### src/rtl/serial_adder.sv
// -----------------------------------------------------------------------------
// serial_adder
//   Multi-cycle adder/subtractor. Two WIDTH-bit operands are added (or B is
//   subtracted from A) DIGIT bits per clock through a registered ripple slice.
//   The carry is held in a flop between cycles. Operands are accepted with a
//   valid/ready handshake and the result is returned with a second one.
//
// Parameters
//   WIDTH : operand/result width in bits (>= 1)
//   DIGIT : bits processed per clock; must divide WIDTH exactly
//
// Ports
//   clk       in   rising-edge clock
//   rst_n     in   synchronous active-low reset
//   in_valid  in   operand set presented
//   in_ready  out  block can accept operands (IDLE only)
//   a, b      in   operands, sampled only at the accept edge
//   cin       in   carry-in, ignored when sub=1
//   sub       in   0 = A+B+cin, 1 = A-B
//   out_valid out  result available
//   out_ready in   consumer accepts result
//   sum       out  result
//   cout      out  carry out of bit WIDTH-1 (subtract: 1 = no borrow)
//   ovf       out  signed two's-complement overflow
//   busy      out  operation in progress or result pending
// -----------------------------------------------------------------------------
module serial_adder #(
   parameter int WIDTH = 8,
   parameter int DIGIT = 1
) (
   input  logic             clk,
   input  logic             rst_n,
   input  logic             in_valid,
   output logic             in_ready,
   input  logic [WIDTH-1:0] a,
   input  logic [WIDTH-1:0] b,
   input  logic             cin,
   input  logic             sub,
   output logic             out_valid,
   input  logic             out_ready,
   output logic [WIDTH-1:0] sum,
   output logic             cout,
   output logic             ovf,
   output logic             busy
);

   localparam int NSTEP = WIDTH / DIGIT;
   localparam int CW    = (NSTEP > 1) ? $clog2(NSTEP) : 1;

   // Reject parameter sets the shift datapath cannot represent.
   generate
      if ((WIDTH < 1) || (DIGIT < 1) || ((WIDTH % DIGIT) != 0)) begin : g_bad_param
         $error("serial_adder: DIGIT must be >= 1 and divide WIDTH exactly");
      end
   endgenerate

   typedef enum logic [1:0] {
      S_IDLE = 2'd0,
      S_RUN  = 2'd1,
      S_DONE = 2'd2
   } state_t;

   state_t            state_r;
   logic [WIDTH-1:0]  a_r;
   logic [WIDTH-1:0]  b_r;
   logic              carry_r;
   logic [CW-1:0]     cnt_r;
   logic [WIDTH-1:0]  sum_r;
   logic              cout_r;
   logic              ovf_r;
   logic              out_valid_r;
   logic              in_ready_r;
   logic              busy_r;

   logic [DIGIT-1:0]  digit_s;
   logic              c_s;
   logic              cmsb_s;
   logic [1:0]        fa_s;
   logic [WIDTH-1:0]  sum_next_s;

   // One full-adder cell: returns {carry_out, sum_bit}.
   function automatic logic [1:0] full_add(input logic x, input logic y, input logic ci);
      full_add = {((x & y) | (ci & (x ^ y))), (x ^ y ^ ci)};
   endfunction

   // DIGIT-bit ripple over the low operand bits; cmsb_s ends up as the carry
   // into the top cell of the slice, which on the final step is bit WIDTH-1.
   always_comb begin
      c_s     = carry_r;
      digit_s = '0;
      cmsb_s  = 1'b0;
      fa_s    = 2'b00;
      for (int i = 0; i < DIGIT; i++) begin
         cmsb_s     = c_s;
         fa_s       = full_add(a_r[i], b_r[i], c_s);
         digit_s[i] = fa_s[0];
         c_s        = fa_s[1];
      end
   end

   // New result digit enters at the top, so after NSTEP shifts the LSB digit
   // computed first has reached bit 0.
   generate
      if (DIGIT == WIDTH) begin : g_single
         always_comb begin
            sum_next_s = digit_s;
         end
      end else begin : g_multi
         always_comb begin
            sum_next_s = {digit_s, sum_r[WIDTH-1:DIGIT]};
         end
      end
   endgenerate

   // Control FSM plus operand/result datapath registers.
   always_ff @(posedge clk) begin
      if (!rst_n) begin
         state_r     <= S_IDLE;
         a_r         <= '0;
         b_r         <= '0;
         carry_r     <= 1'b0;
         cnt_r       <= '0;
         sum_r       <= '0;
         cout_r      <= 1'b0;
         ovf_r       <= 1'b0;
         out_valid_r <= 1'b0;
         in_ready_r  <= 1'b0;
         busy_r      <= 1'b0;
      end else begin
         case (state_r)
            S_IDLE: begin
               in_ready_r  <= 1'b1;
               busy_r      <= 1'b0;
               out_valid_r <= 1'b0;
               if (in_valid && in_ready_r) begin
                  a_r        <= a;
                  // Subtract as A + ~B + 1; the +1 rides in on the carry flop.
                  b_r        <= sub ? ~b : b;
                  carry_r    <= sub ? 1'b1 : cin;
                  cnt_r      <= '0;
                  state_r    <= S_RUN;
                  in_ready_r <= 1'b0;
                  busy_r     <= 1'b1;
               end
            end
            S_RUN: begin
               a_r     <= a_r >> DIGIT;
               b_r     <= b_r >> DIGIT;
               carry_r <= c_s;
               sum_r   <= sum_next_s;
               cnt_r   <= cnt_r + {{(CW-1){1'b0}}, 1'b1};
               if (cnt_r == CW'(NSTEP - 1)) begin
                  state_r     <= S_DONE;
                  cout_r      <= c_s;
                  ovf_r       <= cmsb_s ^ c_s;
                  out_valid_r <= 1'b1;
               end
            end
            S_DONE: begin
               if (out_ready) begin
                  state_r     <= S_IDLE;
                  out_valid_r <= 1'b0;
                  busy_r      <= 1'b0;
                  in_ready_r  <= 1'b1;
               end
            end
            default: begin
               state_r     <= S_IDLE;
               out_valid_r <= 1'b0;
               in_ready_r  <= 1'b0;
               busy_r      <= 1'b0;
            end
         endcase
      end
   end

   assign in_ready  = in_ready_r;
   assign out_valid = out_valid_r;
   assign sum       = sum_r;
   assign cout      = cout_r;
   assign ovf       = ovf_r;
   assign busy      = busy_r;

endmodule

### config.mk
export PLATFORM = asap7
export DESIGN_NAME = serial_adder
export DESIGN_NICKNAME = d
export VERILOG_FILES = /design/src/rtl/serial_adder.sv
export SDC_FILE = /design/constraint.sdc
export NUM_CORES = 1
export LEC_CHECK = 0
export BUFFER_PORTS_ARGS = -buffer_cell BUFx2_ASAP7_75t_R
export CORE_UTILIZATION = 57
export CORNER = WC
export CTS_CLUSTER_SIZE = 16
export DETAILED_ROUTE_END_ITERATION = 12
export MAX_ROUTING_LAYER = M5
export PLACE_DENSITY = 0.82
export SYNTH_ARGS = -nofsm -noshare
export SYNTH_HDL_FRONTEND = slang
export SYNTH_SLANG_ARGS = --single-unit
### constraint.sdc
# times in ps, capacitances in fF
create_clock -name clk -period 350 [get_ports clk]
set_input_delay 70 -clock clk [delete_from_list [all_inputs] [get_ports clk]]
set_output_delay 70 -clock clk [all_outputs]
set_load 1 [all_outputs]
==> impl_metrics.prom, run 1 <==
# TYPE chip_impl_metric gauge
chip_impl_metric{name="global_route.overflow_total",unit=""} 0
chip_impl_metric{name="crit_path_max_incr_delay",unit="ps"} 122
chip_impl_info{name="tritoncts_clock_tree",value="done"} 1
chip_impl_metric{name="floorplan.rows",unit=""} 25
chip_impl_metric{name="drt-wirelength-per-cell",unit="microns"} 1.53
chip_impl_metric{name="worst_ep_arrival_time",unit="ps"} 395
chip_impl_metric{name="cellPowerDensity",unit="mW/mm^2"} 7010
chip_impl_info{name="worst_r2r_startpoint",value="state_r[0]"} 1
chip_impl_metric{name="fmax",unit="MHz"} 2960
chip_impl_metric{name="drt.antenna.violating_nets",unit=""} 0
chip_impl_info{name="worst_setup_path_start_kind",value="flop"} 1
chip_impl_metric{name="dr.first_iter.drc_count",unit=""} 38
chip_impl_metric{name="netlist.area_leader.share",unit=""} 0.357
chip_impl_info{name="globalRoute.busiestLayer",value="M2"} 1
chip_impl_metric{name="holdWs",unit="ps"} 25.9
chip_impl_info{name="synthTopCellsByCount",value="AO21x1 (40), INVx1 (36), DFFHQNx1 (35)"} 1
chip_impl_metric{name="ys_ff_latch",unit=""} 35
chip_impl_metric{name="worstPathMaxFanout",unit=""} 26
chip_impl_metric{name="slew_worst_pin",unit="ps"} 109
chip_impl_info{name="ys_flop_type",value="DFFHQNx1"} 1
chip_impl_metric{name="final_nets",unit=""} 269
chip_impl_metric{name="grt_first_pass_wirelength",unit="microns"} 754
chip_impl_metric{name="drive_above_1_share",unit=""} 0.393
chip_impl_metric{name="cp.buffers_inverters",unit=""} 2
chip_impl_metric{name="synth.yosys.seq_area_share",unit=""} 0.357
chip_impl_metric{name="average_cell_area_after_synthesis",unit="sq um"} 0.121
chip_impl_info{name="critPathTopFamily",value="flip-flops"} 1
chip_impl_metric{name="p_int",unit="uW"} 157
chip_impl_metric{name="placed_insts",unit=""} 286
chip_impl_metric{name="clkTransAtPathRegs",unit="ps"} 50
chip_impl_info{name="cp_slowest_cell",value="DFFHQNx1"} 1
chip_impl_metric{name="setup_tns_final",unit="ps"} 0
chip_impl_metric{name="wirelength",unit="microns"} 455
chip_impl_info{name="most_common_cell_in_the_synthesized_netlist",value="AO21x1"} 1
chip_impl_metric{name="worstSetupPathDepth",unit=""} 5
chip_impl_info{name="outcome",value="complete, no violations"} 1
chip_impl_metric{name="asyncSetResetFlopFracSynth",unit=""} 0
chip_impl_metric{name="timing_max_transition_violations_final",unit=""} 0
chip_impl_metric{name="length_in_cells_of_the_worst_reg_to_reg_path",unit=""} 5
chip_impl_metric{name="r2r_setup_slack",unit="ps"} 12
chip_impl_metric{name="relSlewSlack",unit=""} 0.658
chip_impl_info{name="top_cells_by_area_in_the_synthesized_netlist",value="DFFHQNx1 (36%), AO21x1 (12%), OA211x2 (9.0%), BUFx2 (7.9%), INVx1 (5.5%)"} 1
chip_impl_metric{name="clock_power_share",unit=""} 0.256
chip_impl_metric{name="die-width",unit="microns"} 9.09
chip_impl_metric{name="floorplan.die_area",unit="sq um"} 82.6
chip_impl_metric{name="grt_use_total",unit=""} 0.0959
chip_impl_metric{name="ctsHoldBuffers",unit=""} 0
chip_impl_metric{name="die_height",unit="microns"} 9.09
chip_impl_metric{name="max-vdd-ir-drop",unit="mV"} 2.07
chip_impl_metric{name="remaining_drc_errors",unit=""} 0
chip_impl_metric{name="cell_count_after_synthesis",unit=""} 237
chip_impl_metric{name="crit_required",unit="ps"} 406
chip_impl_metric{name="place_area",unit="sq um"} 29.2
chip_impl_metric{name="minimum_period_implied_by_the_final_worst_setup_slack",unit="ps"} 338
chip_impl_metric{name="finalHoldViolCount",unit=""} 0
chip_impl_info{name="rsz0062_at_grt",value="no"} 1
chip_impl_info{name="worst_hold_path_type",value="in -> reg"} 1
chip_impl_metric{name="yosys.cell_types.count",unit=""} 26
chip_impl_info{name="cp-startpoint",value="state_r[0]"} 1
chip_impl_metric{name="cts_htree_levels",unit=""} 2
chip_impl_metric{name="number_of_buffers_on_the_longest_clock_path",unit=""} 2
chip_impl_info{name="ctsRootBufferMaster",value="BUFx2"} 1
chip_impl_metric{name="grt_start_max_net_pins",unit=""} 29
chip_impl_metric{name="finalSetupViolations",unit=""} 0
chip_impl_info{name="crit_type",value="reg -> reg"} 1
chip_impl_metric{name="router_iterations_before_antenna_repair",unit=""} 3
chip_impl_info{name="crit_chain",value="INVx8 > BUFx4f > AND3x1 > AO21x1 > OA211x2"} 1
chip_impl_metric{name="maxCapViolations",unit=""} 0
chip_impl_metric{name="place.gp.congestion",unit=""} 0.532
chip_impl_metric{name="gr-usage-m3",unit=""} 0.143
chip_impl_metric{name="worst_clock_skew",unit="ps"} 7.20
chip_impl_metric{name="route.vias.total",unit=""} 1895
chip_impl_metric{name="swShare",unit=""} 0.260
chip_impl_metric{name="numPortBuffers",unit=""} 34
chip_impl_metric{name="top_level_ports",unit=""} 35
chip_impl_metric{name="synthToLayoutAreaGrowth",unit="%"} 6.01
chip_impl_metric{name="clock-sinks",unit=""} 35
chip_impl_metric{name="final_core_utilization",unit=""} 0.640
chip_impl_metric{name="grt_pass1_vias",unit=""} 1816
chip_impl_metric{name="clock_latency",unit="ps"} 77
chip_impl_metric{name="inserted_clock_buffers",unit=""} 5
chip_impl_metric{name="route.detailed.vias_per_inst",unit=""} 6.38
chip_impl_info{name="hold_start",value="rst_n"} 1
chip_impl_metric{name="globalRoutem4Util",unit=""} 0.0290
chip_impl_metric{name="final_min_period_over_clock_period",unit=""} 0.967
chip_impl_metric{name="synth_warnings",unit=""} 1
chip_impl_metric{name="final_cell_count_without_fillers",unit=""} 297
chip_impl_metric{name="antenna_cells",unit=""} 0
chip_impl_info{name="synth_area_leader_cell",value="DFFHQNx1"} 1
chip_impl_metric{name="comb_power_share",unit=""} 0.246
chip_impl_metric{name="mappedNetlistNets",unit=""} 260
chip_impl_metric{name="syn-cell-area",unit="sq um"} 28.6
chip_impl_metric{name="grt_use_m2",unit=""} 0.159
chip_impl_metric{name="seq_power_share",unit=""} 0.497
chip_impl_metric{name="initial_core_util",unit=""} 0.604
chip_impl_metric{name="power.static_leakage",unit="uW"} 0.364
chip_impl_info{name="critPathCaptureType",value="flop"} 1
chip_impl_metric{name="netSwitchingPower",unit="uW"} 55.3
chip_impl_metric{name="dp_hpwl",unit="microns"} 333
chip_impl_info{name="cp-endpoint",value="a_r[6]"} 1
chip_impl_info{name="reg2reg_to",value="a_r[6]"} 1
chip_impl_metric{name="post-route-cell-area",unit="sq um"} 30.3
chip_impl_metric{name="placeableCoreArea",unit="sq um"} 47.4
==> state kept, by name, summed over array words and instances (netlist names) <==
register and cells:
cout 1, b_r 8, sum 8, a_r 8, in_ready 1, state_r 2
carry_r 1, cnt_r 3, out_valid 1, ovf 1, busy 1
==> metal layers <==
metal | part of all wire | wire, microns | vias to the layer above
M1 | - | - | 784
M2 | 0.39 | 179 | 991
M3 | 0.49 | 222 | 93
M4 | 0.073 | 33 | 27
M5 | 0.042 | 19 | 0
M6 | 0 | 0 | 0
M7 | 0 | 0 | -
==> kinds of logic (layout without fill, tap and decap cells) <==
| logic type | after synthesis | after routing | synth area share |
|---|---|---|---|
| DFF | 35 | 35 | 0.357 |
| xor gates and xnor gates | 9 | 9 | 0.0504 |
| and+or+nand+nor | 27 | 27 | 0.0861 |
| buffers and inverters | 81 | 91 | 0.202 |
| adders and majority gates | 1 | 1 | 0.00713 |
| AOI/OAI and AO/OA | 84 | 84 | 0.298 |
==> power groups by stage <==
stage               sequential [uW]  clock (uW)  combinational (uW)
floorplan                       109           0                52.2
global placement                110           0                50.1
detailed placement              110           0                50.4
CTS                             106        55.2                50.7
global route                    106        58.3                55.1
finish                          106        54.5                52.5
==> area by class of cell <==
type                       count  area, sq um
fill                         263         17.0
multi-input combinational    121         12.7
sequential                    35         10.2
timing repair buffer          45         3.48
inverter                      38         1.78
tap                           50         1.46
clock buffer                   8        0.714
==> what timing repair did <==
item	in CTS	in global routing
setup buffers	0	3
setup endpoints to repair	0	8
resized for setup	0	2
hold endpoints to repair	0	0
==> stage by stage <==
stage	total power, uW	setup WS, ps
floorplan	162	17.7
global placement	160	13.9
detailed placement	160	7.07
CTS	212	0.711
global route	219	1.16
finish	213	11.6
==> worst min-delay path by stage <==
stage / endpoint / slack, ps / cells after the start
floorplan: busy / 94 / 2
global placement: b_r[2] / 94 / 2
detailed placement: b_r[1] / 94 / 2
CTS: a_r[7] / 23 / 2
global route: a_r[7] / 18 / 2
finish: a_r[7] / 26 / 2
==> placed cells by master (no fill, tap or decap) <==
master,netlist,layout
XOR2x2,7,7
AND4x1,1,1
NAND2x1,7,6
AOI21x1,5,5
XNOR2x2,2,2
BUFx2,31,48
INVx8,1,1
BUFx10,0,1
NOR3x1,1,1
OA21x2,7,7
AO32x1,7,7
FAx1,1,1
INVx1,36,36
AO21x1,40,40
OR3x1,3,3
BUFx6f,9,2
OR4x1,1,1
AND3x1,11,11
BUFx4f,0,1
AND2x2,1,1
OA211x2,22,22
AO21x2,1,1
OAI21x1,2,2
DFFHQNx2,0,1
DFFHQNx1,35,34
NAND2x2,0,1
NOR2x1,2,2
BUFx3,2,1
INVx2,1,1
No activity file was read; power rests on OpenSTA's default activity.
==> run 2, diff against run 1 <==
- CORE_MARGIN: not set -> 1
- SETUP_SLACK_MARGIN: not set -> 40.0
==> run 2 against run 1 <==
  * Cell count rose by 4.0%
  * Clock skew grew 0.063 ps
  * Flip-flop and latch count unchanged
  * Combinational power rose by 6.5%
  * Via count rose by 7.7%
  * Worst setup slack better by 26 ps
  * Clock power is 1% higher
  * Critical path depth down 3
  * Hold slack improved by 2.3 ps
  * Utilization up 3.4 points
  * Critical path type is now reg -> out
==> impl_metrics.prom, run 2 (synthesized netlist as in run 1, its figures left out) <==
# TYPE chip_impl_metric gauge
chip_impl_info{name="outcome",value="complete, no violations"} 1
chip_impl_metric{name="maxCapViolations",unit=""} 0
chip_impl_metric{name="swShare",unit=""} 0.265
chip_impl_metric{name="comb_power_share",unit=""} 0.258
chip_impl_metric{name="slew_worst_pin",unit="ps"} 90.5
chip_impl_metric{name="drive_above_1_share",unit=""} 0.444
chip_impl_metric{name="worst_slack",unit="ps"} 37.7
chip_impl_info{name="crit_type",value="reg -> out"} 1
chip_impl_metric{name="remaining_drc_errors",unit=""} 0
chip_impl_info{name="worst_setup_path_start_kind",value="flop"} 1
chip_impl_metric{name="power.static_leakage",unit="uW"} 0.408
chip_impl_metric{name="clkTransAtPathRegs",unit="ps"} 49
chip_impl_metric{name="die_height",unit="microns"} 9.09
chip_impl_metric{name="crit_required",unit="ps"} 280
chip_impl_metric{name="minimum_period_implied_by_the_final_worst_setup_slack",unit="ps"} 312
chip_impl_metric{name="grt_first_pass_wirelength",unit="microns"} 804
chip_impl_metric{name="initial_core_util",unit=""} 0.604
chip_impl_metric{name="netSwitchingPower",unit="uW"} 57.4
chip_impl_metric{name="floorplan.die_area",unit="sq um"} 82.6
chip_impl_metric{name="finalHoldViolCount",unit=""} 0
chip_impl_metric{name="setup_tns_final",unit="ps"} 0
chip_impl_info{name="worst_hold_path_type",value="in -> reg"} 1
chip_impl_metric{name="placeableCoreArea",unit="sq um"} 47.4
chip_impl_metric{name="final_nets",unit=""} 281
chip_impl_metric{name="floorplan.rows",unit=""} 25
chip_impl_metric{name="worstPathMaxFanout",unit=""} 5
chip_impl_metric{name="grt_use_total",unit=""} 0.102
chip_impl_info{name="mostFrequentLayoutCells",value="BUFx2 (50), AO21x1 (41), DFFHQNx1 (34)"} 1
chip_impl_metric{name="drt.antenna.violating_nets",unit=""} 0
chip_impl_info{name="rsz0062_at_grt",value="yes"} 1
chip_impl_metric{name="die-width",unit="microns"} 9.09
chip_impl_metric{name="antenna_cells",unit=""} 0
chip_impl_metric{name="place.gp.congestion",unit=""} 0.524
chip_impl_metric{name="dr.first_iter.drc_count",unit=""} 27
chip_impl_metric{name="wirelength",unit="microns"} 496
chip_impl_metric{name="global_route.overflow_total",unit=""} 0
chip_impl_metric{name="timing_max_transition_violations_final",unit=""} 0
chip_impl_info{name="layout_commonest_cell",value="BUFx2"} 1
chip_impl_metric{name="cts_htree_levels",unit=""} 2
chip_impl_metric{name="inserted_clock_buffers",unit=""} 5
chip_impl_info{name="critPathCaptureType",value="output pin"} 1
chip_impl_info{name="tritoncts_clock_tree",value="done"} 1
chip_impl_metric{name="clock_latency",unit="ps"} 79
chip_impl_metric{name="finalSetupViolations",unit=""} 0
chip_impl_metric{name="drt-wirelength-per-cell",unit="microns"} 1.61
chip_impl_metric{name="numPortBuffers",unit=""} 34
chip_impl_metric{name="ctsHoldBuffers",unit=""} 0
chip_impl_metric{name="router_iterations_before_antenna_repair",unit=""} 2
chip_impl_metric{name="dpl_worst_slack",unit="ps"} 0.231
chip_impl_metric{name="grt_start_max_net_pins",unit=""} 30
chip_impl_metric{name="top_level_ports",unit=""} 35
chip_impl_metric{name="number_of_buffers_on_the_longest_clock_path",unit=""} 2
chip_impl_metric{name="max-vdd-ir-drop",unit="mV"} 1.68
chip_impl_metric{name="final_min_period_over_clock_period",unit=""} 0.892
chip_impl_metric{name="fmax",unit="MHz"} 3200
chip_impl_metric{name="route.detailed.vias_per_inst",unit=""} 6.61
chip_impl_info{name="ctsRootBufferMaster",value="BUFx2"} 1
chip_impl_metric{name="relSlewSlack",unit=""} 0.717
chip_impl_metric{name="dp_hpwl",unit="microns"} 333
chip_impl_metric{name="cellPowerDensity",unit="mW/mm^2"} 6780
chip_impl_metric{name="grt_pass1_vias",unit=""} 1897
chip_impl_metric{name="seq_power_share",unit=""} 0.487
chip_impl_metric{name="clock-sinks",unit=""} 35
chip_impl_metric{name="worst_ep_arrival_time",unit="ps"} 242
chip_impl_metric{name="route.vias.total",unit=""} 2041
chip_impl_metric{name="clock_power_share",unit=""} 0.255
chip_impl_metric{name="synthToLayoutAreaGrowth",unit="%"} 11.6
chip_impl_metric{name="worst_clock_skew",unit="ps"} 7.26
chip_impl_metric{name="p_int",unit="uW"} 159
run 2: cell types whose count changed in the layout (fill, tap and decap cells not counted), sizes merged:
cell / previous run / this run
NAND2: 7 / 8
AO21: 41 / 42
INV: 38 / 39
BUF: 53 / 62
run 2: cell type report:
type	instances	area, sq um
Clock buffer	8	0.714
Inverter	38	1.85
Multi-Input combinational cell	123	13.1
Timing Repair Buffer	54	4.51
Tap cell	50	1.46
Sequential cell	35	10.2
Timing Repair inverter	1	0.0875
Fill cell	238	15.4
run 2: critical path, cell delays in order (launching register included):
cell and delay [ps]:
DFFHQNx1 98, INVx2 30, BUFx2 35
run 2: worst paths after layout:
check	from	end	slack (ps)	cells after the start
max	in_ready	in_ready	38	2
min	rst_n	a_r[7]	28	2
max reg2reg	state_r[0]	cnt_r[1]	38	5
min reg2reg	b_r[1]	b_r[1]	94	2
run 2: per-stage QoR:
stage	utilization	total power, uW	hold WS (ps)	cell area, sq um	cells
detailed placement	0.622	160	94.2	29.5	287
global route	0.674	223	22.4	31.9	309
floorplan	-	162	94.5	28.7	237
finish	0.674	217	28.3	31.9	309
CTS	0.654	215	26.8	31.0	303
global placement	0.622	160	93.9	29.5	287
run 2: timing repair:
item                       4_1_cts  5_1_grt
setup endpoints to repair       22       24
setup buffers                    6        4
cloned                           2        2
gates resized for setup          5       15
pin swaps                        3       10
run 2: per-layer routing:
metal | track usage | vias to the layer above | routed length (microns)
M1 | - | 811 | -
M5 | 0.0357 | 0 | 21
M3 | 0.148 | 140 | 238
M4 | 0.0248 | 27 | 50
M6 | - | 0 | 0
M7 | - | - | 0
M2 | 0.175 | 1063 | 186
run 2: power by group through the flow:
stage / clock network (uW) / logic (uW) / registers (uW)
finish: 55.2 / 55.9 / 106
global route: 58.1 / 58.7 / 106
floorplan: 0 / 52.6 / 109
detailed placement: 0 / 50.3 / 110
CTS: 55.4 / 53.5 / 106
global placement: 0 / 49.9 / 110
